**src/rtl/multi_channel_sampler.sv**
```systemverilog
// N-channel comparator sampler: 2-bit {H,L} pairs packed DEPTH per word; word on smpl one clk after the completing strobe.
// smpl/smpl_vld hold until accepted; a word completing while the held one is still refused is dropped and sets sticky ovr.
module multi_channel_sampler #(
  parameter int NUM_CH = 5,
  parameter int DEPTH  = 4,
  parameter int SYNC   = 2
) (
  input  logic                       clk,
  input  logic                       rst_n,
  input  logic                       smpl_en,
  input  logic                       clr_cnt,
  input  logic [NUM_CH-1:0]          CH_H,
  input  logic [NUM_CH-1:0]          CH_L,
  input  logic                       smpl_rdy,
  output logic [NUM_CH*2*DEPTH-1:0]  smpl,
  output logic                       smpl_vld,
  output logic [NUM_CH-1:0]          CH_Hrise,
  output logic [NUM_CH-1:0]          CH_Lfall,
  output logic                       ovr
);

  localparam int W  = 2 * DEPTH;
  localparam int CW = $clog2(DEPTH);

  logic [NUM_CH-1:0]     h_sync [SYNC];
  logic [NUM_CH-1:0]     l_sync [SYNC];
  logic [NUM_CH-1:0]     hs, ls;
  logic [NUM_CH-1:0]     prev_h, prev_l;
  logic                  first;
  logic [CW-1:0]         count;
  // Only the DEPTH-1 older pairs are stored; the newest pair comes straight from the synchroniser.
  logic [W-3:0]          sr     [NUM_CH];
  logic [W-1:0]          sr_full[NUM_CH];
  logic [NUM_CH*W-1:0]   word_nxt;
  logic                  sample, last, complete, accept;

  assign hs = h_sync[SYNC-1];
  assign ls = l_sync[SYNC-1];

  always_ff @(posedge clk or negedge rst_n) begin
    if (!rst_n) begin
      for (int k = 0; k < SYNC; k++) begin
        h_sync[k] <= '0;
        l_sync[k] <= '0;
      end
    end else begin
      h_sync[0] <= CH_H;
      l_sync[0] <= CH_L;
      for (int k = 1; k < SYNC; k++) begin
        h_sync[k] <= h_sync[k-1];
        l_sync[k] <= l_sync[k-1];
      end
    end
  end

  always_comb begin
    word_nxt = '0;
    for (int i = 0; i < NUM_CH; i++) begin
      sr_full[i] = {sr[i], hs[i], ls[i]};
      word_nxt[i*W +: W] = sr_full[i];
    end
  end

  assign sample   = smpl_en & ~clr_cnt;
  assign last     = (count == CW'(DEPTH - 1));
  assign complete = sample & last;
  assign accept   = smpl_vld & smpl_rdy;

  always_ff @(posedge clk or negedge rst_n) begin
    if (!rst_n) begin
      count  <= '0;
      first  <= 1'b1;
      prev_h <= '0;
      prev_l <= '0;
      for (int i = 0; i < NUM_CH; i++) sr[i] <= '0;
    end else if (clr_cnt) begin
      count <= '0;
      first <= 1'b1;
    end else if (smpl_en) begin
      count  <= last ? '0 : count + 1'b1;
      first  <= 1'b0;
      prev_h <= hs;
      prev_l <= ls;
      for (int i = 0; i < NUM_CH; i++) sr[i] <= sr_full[i][W-3:0];
    end
  end

  always_ff @(posedge clk or negedge rst_n) begin
    if (!rst_n) begin
      smpl     <= '0;
      smpl_vld <= 1'b0;
      ovr      <= 1'b0;
      CH_Hrise <= '0;
      CH_Lfall <= '0;
    end else begin
      CH_Hrise <= (sample && !first) ? (hs & ~prev_h) : '0;
      CH_Lfall <= (sample && !first) ? (~ls & prev_l) : '0;
      if (complete && (!smpl_vld || smpl_rdy)) begin
        smpl     <= word_nxt;
        smpl_vld <= 1'b1;
      end else if (accept) begin
        smpl_vld <= 1'b0;
      end
      if (complete && smpl_vld && !smpl_rdy) ovr <= 1'b1;
    end
  end

endmodule

```
**config.mk**
```make
export PLATFORM = asap7
export DESIGN_NAME = multi_channel_sampler
export DESIGN_NICKNAME = d
export VERILOG_FILES = /design/src/rtl/multi_channel_sampler.sv
export SDC_FILE = /design/constraint.sdc
export NUM_CORES = 1
export LEC_CHECK = 0
export ABC_CLOCK_PERIOD_IN_PS = 570
export BUFFER_PORTS_ARGS = -buffer_cell BUFx4_ASAP7_75t_R
export CELL_PAD_IN_SITES_DETAIL_PLACEMENT = 1
export CELL_PAD_IN_SITES_GLOBAL_PLACEMENT = 1
export CORE_AREA = 1 1 12.5 12.7
export CORNER = WC
export CTS_CLUSTER_DIAMETER = 8
export CTS_CLUSTER_SIZE = 14
export DETAILED_ROUTE_END_ITERATION = 16
export DIE_AREA = 0 0 13.5 13.7
export HOLD_SLACK_MARGIN = 10.0
export MAX_ROUTING_LAYER = M5
export PLACE_DENSITY = 0.91
export SYNTH_ARGS = -nofsm -noshare
export SYNTH_HDL_FRONTEND = slang
export SYNTH_SLANG_ARGS = --single-unit
```
**constraint.sdc**
```tcl
# times in ps, capacitances in fF
create_clock -name clk -period 570 [get_ports clk]
set_clock_uncertainty 15 [all_clocks]
set_input_delay 114 -clock clk [delete_from_list [all_inputs] [get_ports clk]]
set_output_delay 114 -clock clk [all_outputs]
set_load 5 [all_outputs]
```
# Word-level counts from Yosys, hierarchy flattened
# Cells that the tools add are included.
totals:
  in_bits: 15
  output_inout_bits: 52
  reg_bits: 115
op_classes:
  reduce_logical: 11
  n_mux: 9
  n_eq_ne: 1
  bitwise: 8
  add_sub_neg: 1
ops:
  columns: ["cell", "n"]
  rows:
  - ["$and 5x5->5", 2]
  - ["$mux 5", 2]
  - ["$not 5->5", 2]
  - ["$mux 2", 3]
  - ["$logic_and 1x1->1", 4]
  - ["$mux 1", 4]
  - ["$reduce_bool 2->1", 2]
  - ["$and 1x1->1", 3]
  - ["$logic_not 1->1", 3]
  - ["$add 2x1->2 const B", 1]
  - ["$eq 2x2->1 const B", 1]
  - ["$reduce_and 2->1", 1]
  - ["$logic_or 1x1->1", 1]
  - ["$not 1->1", 1]

# Depth between registers and ports, before layout
# Gate-level depths: netlist of the first run.
logic_depth:
  ltp_word: 5
  ltp_mapped: 5

# Worst setup path before layout of the first run
# OpenSTA, ideal clock, no wires.
synth_timing:
  kind: "flip-flop to flip-flop"
  startpoint: "reg count[0]"
  endpoint: "reg ovr"
  period_less_slack_ps: 356.7
  path_slack_ps: 213.3
  setup_ps: 37.6
  stages_incl_launch_ff: 5
  arrival_time_ps: 304.1
  path_buffers: 1
  cell_sequence: "DFFASRHQNx1 OR2x6 BUFx12f OR4x2 NAND2x2"
synth_between:
  elab_chain_cells: 4
synth_rtl:
  columns: ["element", "line_no", "source"]
  rows:
  - ["start: declaration", "30", "logic [CW-1:0] count;"]
  - ["start signal: assignment", "80", "count <= last ? '0 : count + 1'b1;"]
  - ["$eq 2x2->1", "65", "assign last = (count == CW'(DEPTH - 1));"]
  - ["$and 1x1->1", "66", "assign complete = sample & last;"]
  - ["$logic_and 1x1->1 (2 in series)", "104", "if (complete && smpl_vld && !smpl_rdy) ovr <= 1'b1;"]
  - ["end signal: assignment", "92", "ovr <= 1'b0;"]
  - ["end signal: assignment", "104", null]
  - ["end: declaration", "19", "output logic ovr"]
# Every way passes these cells.
# A chain may end at the register's enable or synchronous reset.

# Worst setup path after layout of the first run
layout_timing:
  startpoint: "reg count[0]"
  endpoint: "reg smpl[26]"
layout_between:
  elab_chain_cells: 3
layout_rtl:
  columns: ["element", "line_no", "source"]
  rows:
  - ["$eq 2x2->1", "65", null]
  - ["$and 1x1->1", "66", null]
  - ["$logic_and 1x1->1", "98", "if (complete && (!smpl_vld || smpl_rdy)) begin"]
  - ["end signal: assignment", "99", "smpl <= word_nxt;"]
  - ["end: declaration", "15", "output logic [NUM_CH*2*DEPTH-1:0] smpl,"]
# Every way passes these cells.

==> out/qor.yml, run 1 <==
timing:
  number_of_max_slew_violations_in_the_final_report: 0
  maxClockFrequency_mhz: 2400
  number_of_endpoints_with_negative_hold_slack_in_the_final_report: 0
  grt_setup_unrepaired: "false"
  setup-tns-final_ps: 0
  worst_slew_margin_rel: 0.411
  layout_min_cycle_time_ps: 417
  fin_ws_ps: 153
  setup_viol: 0
  worst_margin_slew_ps: 189
  layout_worst_path_cycle_share: 0.732
floorplan:
  die_height_um: 13.7
  placement_rows: 43
  core_sq_um: 133
  ios: 67
  initial_utilization: 0.487
  die_width_um: 13.5
  dieArea_sq_um: 185
final_layout:
  fin_nets: 590
  final-instance-count-excl-fill: 664
  fill_cells: 915
  diodes: 0
  postLayoutCoreUtil: 0.588
  fraction_of_final_layout_cells_sized_beyond_drive_strength_1: 0.308
  synth_to_final_area_change_pct: 20.9
clocking:
  cts-root-to-sink-buffers: 2
  clk_pin_slew_ps: 41
  post_cts.repair.setup_buffers: 0
  clkLatencyLatePin_ps: 94
  tritoncts: "built"
  cts.root.buffer_cell: "BUFx4_ASAP7_75t_R"
  h-tree-depth: 3
  cts_buffers: 9
  post_cts_resize_count: 0
  cts_sinks: 105
  number_of_buffers_inserted_by_hold_repair_at_cts: 10
route:
  route.detailed.wl_per_inst_um: 1.85
  routed-via-count: 4228
  detail_route.vias_per_cell: 6.37
  drt_drc_violations_left: 0
  finalWirelength_mm: 1.23
  drt_first_pass_iters: 3
  final_antenna_net_count: 0
  drt-initial-drc-count: 88
yosys:
  share_of_synthesized_area_occupied_by_flip_flops_and_latches: 0.615
  syn_inst: 407
  register_bit_total_from_synthesis: 105
  syn_area_per_cell_sq_um: 0.159
  synth_area_sq_um: 64.7
  synth-warning-count: 1
  ys_types: 25
power:
  power.static_leakage_nw: 718
  p_per_area_nw_per_um2: 5510
  vdd_drop_max_uv: 1950
placement:
  detailed_place_hpwl_um: 816
  gpl.final_weighted_congestion: 0.566
  dp_cells: 640
  dpl_worst_slack_ps: 104
  port_buffers: 66
worst_setup_path:
  critical_path_arrival_ps: 469
  critical_path.endpoint_type: "register"
  r2r_slack_ps: 153
  timing.critical_path.fanout_max: 30
  setup.worst_path.class: "reg -> reg"
  cp-start-kind: "register"
  required_ps: 621
grt:
  grt_start_max_net_pins: 50
  global_route.usage.total: 0.110
  grt_pass1_wl_mm: 2.01
  number_of_global_route_vias_before_repair: 4117
  gr-total-overflow: 0
status:
  outcome: "completed"
min_path:
  worst_hold_path_type: "in -> async"
run:
  max_cap_violations: 0
==> routing by layer <==
metal  vias to the layer above  wire length [um]  global-route usage
M6                           0                 0                   -
M3                         274               638               0.174
M5                           0                38              0.0260
M4                          49               109              0.0205
M2                        2348               441               0.192
M1                        1557                 -                   -
M7                           -                 0                   -
==> layout by cell type (no fill, tap or decap), types with 2 or more instances in the layout <==
cell                       n
AO21x1_ASAP7_75t_R        30
OR5x2_ASAP7_75t_R          2
NOR2x1_ASAP7_75t_R         2
BUFx4_ASAP7_75t_R         74
OAI21x1_ASAP7_75t_R        3
OR5x1_ASAP7_75t_R         38
INVx1_ASAP7_75t_R        102
BUFx2_ASAP7_75t_R         20
TIEHIx1_ASAP7_75t_R      105
OA21x2_ASAP7_75t_R        70
BUFx6f_ASAP7_75t_R         2
AND3x1_ASAP7_75t_R        12
DFFASRHQNx1_ASAP7_75t_R  105
==> path summary, 6_finish.rpt <==
kind,from,endpoint,cells past startpoint
setup / recovery,count[0]$_DFFE_PN0P_,smpl[26]$_DFFE_PN0P_,4
hold / removal,rst_n,smpl[2]$_DFFE_PN0P_,1
setup reg to reg,count[0]$_DFFE_PN0P_,smpl[26]$_DFFE_PN0P_,4
hold reg to reg,h_sync[9]$_DFF_PN0_,hs[4]$_DFF_PN0_,1
max in group asynchronous,rst_n,hs[4]$_DFF_PN0_,2
min in group clk,CH_L[2],l_sync[7]$_DFF_PN0_,2
==> power breakdown <==
group	internal, W	switching (W)	total, W
registers	0.000182	0.0000101	0.000192
clock network	0.0000334	0.0000492	0.0000826
logic	0.0000697	0.0000858	0.000156
==> cell type report <==
| type | instances | area [sq um] | area share |
|---|---|---|---|
| Sequential cell | 105 | 39.8 | 0.509 |
| Multi-Input combinational cell | 166 | 17.1 | 0.218 |
| Timing Repair Buffer | 84 | 8.21 | 0.105 |
| Inverter | 104 | 4.59 | 0.0587 |
| Tie cell | 105 | 4.59 | 0.0587 |
| Tap cell | 86 | 2.51 | 0.0321 |
| Clock buffer | 14 | 1.41 | 0.0181 |
==> synth_stat cells <==
library cell / number / area share
OR2x2_ASAP7_75t_R: 1 / 0.0014
DFFASRHQNx1_ASAP7_75t_R: 105 / 0.62
AO21x1_ASAP7_75t_R: 30 / 0.041
INVx1_ASAP7_75t_R: 102 / 0.069
AND3x1_ASAP7_75t_R: 12 / 0.016
BUFx2_ASAP7_75t_R: 22 / 0.025
BUFx3_ASAP7_75t_R: 4 / 0.0054
OR4x2_ASAP7_75t_R: 1 / 0.0018
INVx3_ASAP7_75t_R: 1 / 0.0011
NAND2x2_ASAP7_75t_R: 1 / 0.0023
INVx2_ASAP7_75t_R: 1 / 0.00090
NAND2x1_ASAP7_75t_R: 1 / 0.0014
OR5x2_ASAP7_75t_R: 2 / 0.0041
BUFx6f_ASAP7_75t_R: 1 / 0.0023
XNOR2x2_ASAP7_75t_R: 1 / 0.0025
AND4x1_ASAP7_75t_R: 1 / 0.0016
OR5x1_ASAP7_75t_R: 38 / 0.069
OR3x1_ASAP7_75t_R: 1 / 0.0014
OR2x6_ASAP7_75t_R: 1 / 0.0027
OAI21x1_ASAP7_75t_R: 3 / 0.0054
NOR2x1_ASAP7_75t_R: 2 / 0.0027
BUFx12f_ASAP7_75t_R: 4 / 0.016
AND2x2_ASAP7_75t_R: 1 / 0.0014
TIEHIx1_ASAP7_75t_R: 1 / 0.00068
OA21x2_ASAP7_75t_R: 70 / 0.11
==> metrics by stage <==
step | hold slack, ps | area, sq um | total power, W
after CTS | 21.0 | 78.2 | 0.000433
final | 15.8 | 78.2 | 0.000431
after global routing | 15.1 | 78.2 | 0.000446
after global placement | 52.3 | 76.1 | 0.000349
after detailed placement | 53.5 | 76.1 | 0.000352
after floorplan | 52.2 | 69.2 | 0.000302
==> state kept, by name, indices dropped and copies added (netlist names), 4 cells and up <==
signal / cells
h_sync: 5
hs: 5
CH_Lfall: 5
CH_Hrise: 5
l_sync: 5
prev_h: 4
prev_l: 4
sr: 22
ls: 5
smpl: 40
==> worst max-delay path, cell delays in order, from the launching register on <==
cell and delay (ps):
DFFASRHQNx1_ASAP7_75t_R 133, NOR2x1_ASAP7_75t_R 26, AND4x1_ASAP7_75t_R 53, BUFx2_ASAP7_75t_R 94, OA21x2_ASAP7_75t_R 62
==> cell families after synthesis <==
| logic type | Yosys count | share of synthesized area |
|---|---|---|
| other | 1 | 0.000676 |
| DFF | 105 | 0.615 |
| buffers and inverters | 135 | 0.120 |
| and+or+nand+nor | 62 | 0.105 |
| AOI/OAI and AO/OA | 103 | 0.156 |
| xor gates and xnor gates | 1 | 0.00248 |
(Power assumes the default switching activity.)
==> inputs of run 2 (changes only) <==
- ABC_AREA: unset -> 1
- ABC_CLOCK_PERIOD_IN_PS: 570 -> 350
- CORE_AREA: 1 1 12.5 12.7 -> 1 1 13.8 14
- DIE_AREA: 0 0 13.5 13.7 -> 0 0 14.8 15
- PLACE_DENSITY: 0.91 -> 0.84
- clock period: 570 -> 350 ps (I/O delays scaled with it)
==> run 2 against run 1 <==
  * Combinational power up 17%
  * Flip-flop and latch count did not move
  * Clock power is 85% higher
  * Maximum frequency rose by 20%
  * Sequential power increased by 31%
  * Die area grew 20%
  * First-iteration DRC count is 32% higher
  * Highest routed layer unchanged
==> out/qor.yml, run 2 <==
worst_setup_path:
  timing.rr.start: "count[1]$_DFFE_PN0P_"  # was count[0]$_DFFE_PN0P_
  critical_path.endpoint_type: "register"  # unchanged
  critical_path_arrival_ps: 406  # was 469 ps
  cp-start-kind: "register"  # unchanged
  rr_endpoint: "smpl[31]$_DFFE_PN0P_"  # was smpl[26]$_DFFE_PN0P_
  required_ps: 407  # was 621 ps
  setup.worst_path.class: "reg -> reg"  # unchanged
  reg2reg_depth: 6  # was 4
  timing.critical_path.fanout_max: 18  # was 30
  r2r_slack_ps: 0.9  # was 153 ps
final_layout:
  synth_to_final_area_change_pct: 36.3  # was 20.9%
  fraction_of_final_layout_cells_sized_beyond_drive_strength_1: 0.332  # was 0.308
  diodes: 0  # unchanged
  max_reg_flops: 40  # unchanged
  largest_registers: "smpl x40, sr x22"  # unchanged
  registers.top_by_ff_count: "smpl"  # unchanged
  fin_nets: 723  # was 590
  fill_cells: 1111  # was 915
  commonest_non_fill_non_tap_cells_in_the_layout: "105 x DFFASRHQNx1_ASAP7_75t_R, 105 x TIEHIx1_ASAP7_75t_R, 90 x BUFx2_ASAP7_75t_R"  # was 105 x DFFASRHQNx1_ASAP7_75t_R, 105 x TIEHIx1_ASAP7_75t_R, 102 x INVx1_ASAP7_75t_R
floorplan:
  die_height_um: 15  # was 13.7 um
  core_sq_um: 162  # was 133 sq um
  initial_utilization: 0.429  # was 0.487
  ios: 67  # unchanged
  dieArea_sq_um: 222  # was 185 sq um
  placement_rows: 47  # was 43
  die_width_um: 14.8  # was 13.5 um
placement:
  dpl_worst_slack_ps: 1.54  # was 104 ps
  gpl.final_weighted_congestion: 0.573  # was 0.566
  detailed_place_hpwl_um: 890  # was 816 um
  port_buffers: 66  # unchanged
clocking:
  cts-root-to-sink-buffers: 2  # unchanged
  cts_sinks: 105  # unchanged
  cts.root.buffer_cell: "BUFx4_ASAP7_75t_R"  # unchanged
  clkLatencyLatePin_ps: 99  # was 94 ps
  clk_pin_slew_ps: 47  # was 41 ps
  cts_buffers: 9  # unchanged
  tritoncts: "built"  # unchanged
  h-tree-depth: 3  # unchanged
yosys:
  register_bit_total_from_synthesis: 105  # unchanged
  synth_comb_area_leader: "simple AND/OR/NAND/NOR gates"  # was compound AO/OA/AOI/OAI gates
  syn_inst: 443  # was 407
  synth.top_cells.by_area: "DFFASRHQNx1_ASAP7_75t_R 57%, NAND3x1_ASAP7_75t_R 9.3%, INVx1_ASAP7_75t_R 6.8%, OAI21x1_ASAP7_75t_R 6.7%, NAND2x1_ASAP7_75t_R 4.8%"  # was DFFASRHQNx1_ASAP7_75t_R 62%, OA21x2_ASAP7_75t_R 11%, INVx1_ASAP7_75t_R 6.9%, OR5x1_ASAP7_75t_R 6.9%, AO21x1_ASAP7_75t_R 4.1%
  synth.top_cell.area_share: 0.574  # was 0.615
  synth_area_sq_um: 69.3  # was 64.7 sq um
  syn_area_per_cell_sq_um: 0.156  # was 0.159 sq um
  synth-compound-area-share: 0.110  # was 0.156
  ys.flop_type: "DFFASRHQNx1_ASAP7_75t_R"  # unchanged
  synthXorXnorAreaFrac: 0  # was 0.00248
  synthAdderAreaFrac: 0  # unchanged
  synth_area_leader_cell: "DFFASRHQNx1_ASAP7_75t_R"  # unchanged
  ys_types: 16  # was 25
  synth_top_cells_by_count: "107 x INVx1_ASAP7_75t_R, 105 x DFFASRHQNx1_ASAP7_75t_R, 40 x NAND3x1_ASAP7_75t_R, 40 x OAI21x1_ASAP7_75t_R, 38 x NAND2x1_ASAP7_75t_R"  # was 105 x DFFASRHQNx1_ASAP7_75t_R, 102 x INVx1_ASAP7_75t_R, 70 x OA21x2_ASAP7_75t_R
  synth-warning-count: 1  # unchanged
  asyncSetResetFlopFracSynth: 1.00  # unchanged
  share_of_synthesized_area_occupied_by_flip_flops_and_latches: 0.574  # was 0.615
  yosysMostFrequentCell: "INVx1_ASAP7_75t_R"  # was DFFASRHQNx1_ASAP7_75t_R
  synthSimpleGateAreaFrac: 0.217  # was 0.105
timing:
  layout_min_cycle_time_ps: 349  # was 417 ps
  worst_slew_margin_rel: 0.489  # was 0.411
  fin_ws_ps: 0.913  # was 153 ps
  setup_viol: 0  # unchanged
  worst_margin_slew_ps: 163  # was 189 ps
  number_of_endpoints_with_negative_hold_slack_in_the_final_report: 0  # unchanged
  grt_setup_unrepaired: "true"  # was false
  layout_worst_path_cycle_share: 0.997  # was 0.732
  number_of_max_slew_violations_in_the_final_report: 0  # unchanged
  maxClockFrequency_mhz: 2860  # was 2400 MHz
  setup-tns-final_ps: 0  # unchanged
min_path:
  holdPathEnd: "first$_DFFE_PN1P_"
  worst_hold_startpoint: "clr_cnt"
  timing.hold.worst_path_depth: 3
  worst_hold_path_type: "in -> reg"  # was in -> async
route:
  drt-initial-drc-count: 116  # was 88
  drt_first_pass_iters: 4  # was 3
  final_antenna_net_count: 0  # unchanged
  drt_drc_violations_left: 0  # unchanged
  routed-via-count: 4558  # was 4228
  detail_route.vias_per_cell: 5.65  # was 6.37
  finalWirelength_mm: 1.38  # was 1.23 mm
  route.detailed.wl_per_inst_um: 1.71  # was 1.85 um
grt:
  grt_pass1_wl_mm: 2.17  # was 2.01 mm
  grt_start_max_net_pins: 62  # was 50
  global_route.usage.total: 0.100  # was 0.110
  gr-total-overflow: 0  # unchanged
  number_of_global_route_vias_before_repair: 4489  # was 4117
status:
  outcome: "completed"  # unchanged
run:
  max_cap_violations: 0  # unchanged
power:
  p_per_area_nw_per_um2: 6220  # was 5510 nW/um^2
  power.static_leakage_nw: 1110  # was 718 nW
  vdd_drop_max_uv: 2020  # was 1950 uV
## run 2: changes by cell type after synthesis, sizes merged, moves of 9 or more
| cell | before | now |
|---|---|---|
| NAND2 | 2 | 45 |
| OR5 | 40 | 0 |
| NOR2 | 2 | 36 |
| OA21 | 70 | 0 |
| NAND3 | 0 | 40 |
| BUF | 31 | 22 |
| OAI21 | 3 | 40 |
## run 2: through the flow
step | utilization | std cells | area [sq um] | total power, W | hold WS [ps]
6_report | 0.584 | 807 | 94.5 | 0.000588 | 19.5
2_1_floorplan | - | 547 | 73.9 | 0.000355 | 12.2
5_1_grt | 0.584 | 807 | 94.5 | 0.000610 | 12.5
3_5_place_dp | 0.516 | 704 | 83.5 | 0.000400 | 53.0
4_1_cts | 0.559 | 772 | 90.4 | 0.000569 | 10.0
3_3_place_gp | 0.516 | 704 | 83.5 | 0.000398 | 52.5
## run 2: worst max-delay path by stage
stage / startpoint / to / slack [ps] / depth (start not counted)
6_report: count[1]$_DFFE_PN0P_ / smpl[31]$_DFFE_PN0P_ / 0.9 / 6
5_1_grt: count[1]$_DFFE_PN0P_ / smpl[38]$_DFFE_PN0P_ / -17 / 6
4_1_cts: smpl_vld$_DFFE_PN0P_ / smpl_vld / -4 / 2
3_5_place_dp: smpl_en / smpl[30]$_DFFE_PN0P_ / 2 / 7
3_3_place_gp: smpl_en / smpl[31]$_DFFE_PN0P_ / 7 / 7
2_1_floorplan: count[0]$_DFFE_PN0P_ / smpl[30]$_DFFE_PN0P_ / 12 / 6
## run 2: where the power goes
part	leakage [nW]	internal [W]	switching [W]
registers	221	0.000235	0.0000166
clock network	29.7	0.0000549	0.0000981
logic	855	0.0000820	0.0000999
## run 2: area by class of cell
class	count	area [sq um]	area share
Clock buffer	10	1.12	0.0119
Clock inverter	6	0.612	0.00648
Tap cell	94	2.74	0.0290
Multi-Input combinational cell	207	22.7	0.240
Sequential cell	105	39.8	0.421
Inverter	108	5.34	0.0565
Timing Repair Buffer	172	17.6	0.187
Tie cell	105	4.59	0.0486
## run 2: logic make-up after synthesis
logic type / after synthesis
and+or+nand+nor: 133
AOI/OAI and AO/OA: 74
DFF: 105
buffers and inverters: 130
other: 1
## run 2: critical path: stages (launching register included)
cell	delay, ps
DFFASRHQNx1_ASAP7_75t_R	114
INVx1_ASAP7_75t_R	34
NAND2x1_ASAP7_75t_R	28
NOR2x2_ASAP7_75t_R	34
BUFx12f_ASAP7_75t_R	41
NAND3x1_ASAP7_75t_R	27
NAND2x2_ASAP7_75t_R	18
## run 2: routing by layer
layer	track usage	up-vias	share of wire	routed length [um]
M2	0.165	2553	0.36	497
M6	-	0	0	0
M5	0.0293	0	0.033	45
M1	-	1752	-	-
M4	0.0160	54	0.060	82
M3	0.165	199	0.55	751
M7	-	-	0	0
## run 2: what timing repair did
action,4_1_cts,5_1_grt
setup endpoints to repair,61,86
pin swaps,0,1
setup buffers,22,29
hold buffers,30,6
endpoints found under the hold margin,55,6
==> inputs of run 3 (changes only) <==
- ABC_AREA: 1 -> 0
- CORE_AREA: 1 1 13.8 14 -> 1 1 13.4 13.6
- DIE_AREA: 0 0 14.8 15 -> 0 0 14.4 14.6
==> run 3 against run 2 <==
  * Wire length shrank 1.7%
  * Register-to-register slack gained 9 ps
  * Maximum frequency shrank 0.22%
  * Highest routed layer unchanged
  * Via count shrank 0.39%
  * First-iteration DRC count shrank 28%
  * Hold slack gained 7.0 ps
  * Sequential share of layout area grew 3.6 points
  * Critical endpoint is now smpl_vld
  * Sequential power grew 26%
  * Non-clock buffer count shrank 19
  * Flip-flop and latch count is the same
==> out/qor.yml, run 3 (synthesized netlist as in run 1, its figures left out) <==
status:
  outcome: "completed"  # unchanged
power:
  fraction_of_power_spent_switching_nets: 0.335  # was 0.365
  combPwrFrac: 0.399  # was 0.311
  net-switching-power_w: 0.000268  # was 0.000215 W
  vdd_drop_max_uv: 2440  # was 2020 uV
  p_per_area_nw_per_um2: 9200  # was 6220 nW/um^2
  power.static_leakage_nw: 917  # was 1110 nW
  clock_power_share: 0.205  # was 0.260
  power_share_of_the_sequential_group: 0.397  # was 0.429
  power.internal_w: 0.000531  # was 0.000372 W
  totalPowerFinal_w: 0.000800  # was 0.000588 W
clocking:
  cts.root.buffer_cell: "BUFx4_ASAP7_75t_R"  # unchanged
  cts_sinks: 105  # unchanged
  tritoncts: "built"  # unchanged
  cts_buffers: 9  # unchanged
  clk_pin_slew_ps: 44  # was 47 ps
  h-tree-depth: 3  # unchanged
  clkLatencyLatePin_ps: 97  # was 99 ps
  cts-root-to-sink-buffers: 2  # unchanged
timing:
  grt_setup_unrepaired: "true"  # unchanged
  layout_min_cycle_time_ps: 350  # was 349 ps
  number_of_endpoints_with_negative_hold_slack_in_the_final_report: 0  # unchanged
  fin_ws_ps: 0.156  # was 0.913 ps
  worst_margin_slew_ps: 234  # was 163 ps
  fin_worst_hold_slack_ps: 26.4  # was 19.5 ps
  number_of_max_slew_violations_in_the_final_report: 0  # unchanged
  layout_worst_path_cycle_share: 1.00  # was 0.997
  worst_slew_margin_rel: 0.268  # was 0.489
  maxClockFrequency_mhz: 2860  # about the same
  setup_viol: 0  # unchanged
floorplan:
  dieArea_sq_um: 210  # was 222 sq um
  ios: 67  # unchanged
  die_width_um: 14.4  # was 14.8 um
  core_sq_um: 154  # was 162 sq um
  initial_utilization: 0.421  # was 0.429
  die_height_um: 14.6  # was 15 um
  placement_rows: 46  # was 47
final_layout:
  postLayoutCoreUtil: 0.566  # was 0.584
  diodes: 0  # unchanged
  largest_registers: "smpl x40, sr x22"  # unchanged
  fin_nets: 659  # was 723
  fraction_of_final_layout_cells_sized_beyond_drive_strength_1: 0.433  # was 0.332
  synth_to_final_area_change_pct: 34.5  # was 36.3%
  commonest_non_fill_non_tap_cells_in_the_layout: "105 x DFFASRHQNx1_ASAP7_75t_R, 105 x TIEHIx1_ASAP7_75t_R, 78 x BUFx2_ASAP7_75t_R"  # was 105 x DFFASRHQNx1_ASAP7_75t_R, 105 x TIEHIx1_ASAP7_75t_R, 90 x BUFx2_ASAP7_75t_R
  final-instance-count-excl-fill: 741  # was 807
  registers.top_by_ff_count: "smpl"  # unchanged
  max_reg_flops: 40  # unchanged
worst_setup_path:
  required_ps: 265  # was 407 ps
  critical_path_arrival_ps: 265  # was 406 ps
  critical_path.top_delay_family: "flip-flops"  # unchanged
  crit_path_max_incr_delay_ps: 106  # was 114 ps
  setup.worst_path.class: "reg -> out"  # was reg -> reg
  critical-path-slowest-cell: "DFFASRHQNx1_ASAP7_75t_R"  # unchanged
  timing.critical_path.fanout_max: 3  # was 18
  cp-start-kind: "register"  # unchanged
  cells_traversed_along_the_worst_timing_path: "INVx1 > BUFx6f"  # was INVx1 > NAND2x1 > NOR2x2 > BUFx12f > NAND3x1 > NAND2x2
  critical_path.endpoint_type: "output pin"  # was register
  critPathBufInv: 2  # unchanged
route:
  finalWirelength_mm: 1.35  # was 1.38 mm
  final_antenna_net_count: 0  # unchanged
  route.detailed.wl_per_inst_um: 1.83  # was 1.71 um
  detail_route.vias_per_cell: 6.13  # was 5.65
  routed-via-count: 4540  # was 4558
  drt-initial-drc-count: 84  # was 116
  drt_drc_violations_left: 0  # unchanged
  drt_first_pass_iters: 4  # unchanged
placement:
  port_buffers: 66  # unchanged
  gpl.final_weighted_congestion: 0.584  # was 0.573
  dp_cells: 659  # was 704
  detailed_place_hpwl_um: 865  # was 890 um
  dpl_worst_slack_ps: 3.82  # was 1.54 ps
grt:
  grt_start_max_net_pins: 43  # was 62
  gr-total-overflow: 0  # unchanged
  global_route.usage.total: 0.101  # was 0.100
  number_of_global_route_vias_before_repair: 4402  # was 4489
  grt_pass1_wl_mm: 2.10  # was 2.17 mm
run:
  max_cap_violations: 0  # unchanged
min_path:
  worst_hold_path_type: "in -> reg"  # unchanged
## run 3: changes by cell type in the layout (fill, tap and decap cells not counted), moves of 12 or more
cell and delta:
OA21x2_ASAP7_75t_R +70, OR5x1_ASAP7_75t_R +38, NOR2x1_ASAP7_75t_R -34, BUFx2_ASAP7_75t_R -12, NAND2x1_ASAP7_75t_R -37, OAI21x1_ASAP7_75t_R -37, NAND3x1_ASAP7_75t_R -40
## run 3: layer usage
| layer | wire length (um) | GRT usage | vias up |
|---|---|---|---|
| M7 | 0 | - | - |
| M6 | 0 | - | 0 |
| M5 | 41 | 0.0298 | 0 |
| M4 | 107 | 0.0204 | 39 |
| M3 | 695 | 0.159 | 247 |
| M2 | 509 | 0.170 | 2557 |
| M1 | - | - | 1697 |
## run 3: layout make-up
cell class	instances	area, sq um
clock inverters	2	0.394
well taps	92	2.68
clock buffers	14	1.75
fillers	1052	66.6
multi-input cells	166	17.2
flip-flops and latches	105	39.8
repair buffers	153	15.6
tie cells	105	4.59
inverters	104	5.03
## run 3: power by group through the flow
stage | Combinational (W) | Sequential, W | Clock, W
finish | 0.000319 | 0.000318 | 0.000164
global route | 0.000333 | 0.000320 | 0.000174
CTS | 0.000273 | 0.000313 | 0.000165
detailed placement | 0.000256 | 0.000319 | 0
global placement | 0.000253 | 0.000318 | 0
floorplan | 0.000175 | 0.000317 | 0
## run 3: path summary, 6_finish.rpt
path / slack [ps] / start / cells after the start / endpoint
worst max-delay path: 0.2 / smpl_vld$_DFFE_PN0P_ / 2 / smpl_vld
worst min-delay path: 26 / smpl_rdy / 4 / smpl_vld$_DFFE_PN0P_
worst max register to register: 10 / count[1]$_DFFE_PN0P_ / 3 / ovr$_DFFE_PN0P_
worst min register to register: 46 / l_sync[6]$_DFF_PN0_ / 1 / ls[1]$_DFF_PN0_
max in group asynchronous: 127 / rst_n / 4 / first$_DFFE_PN1P_
min in group asynchronous: 29 / rst_n / 4 / l_sync[7]$_DFF_PN0_
## run 3: worst register-to-register path: cells and delay by family, from the launching register on
family           cells  stage delay [ps]
and+or+nand+nor      3              182
DFF                  1              117
## run 3: stage by stage
stage	TNS (ps)	instance area (sq um)
floorplan	-2.62	69.2
detailed placement	0	77.5
global placement	0	77.5
finish	0	87.0
global route	-96.6	87.0
CTS	-2.18	82.7
## run 3: repair_timing
action / 4_1_cts / 5_1_grt
setup buffers: 9 / 23
pin swaps: 0 / 2
setup endpoints to repair: 50 / 71
gates resized for setup: 36 / 87
endpoints found under the hold margin: 45 / 10
hold buffers: 24 / 10
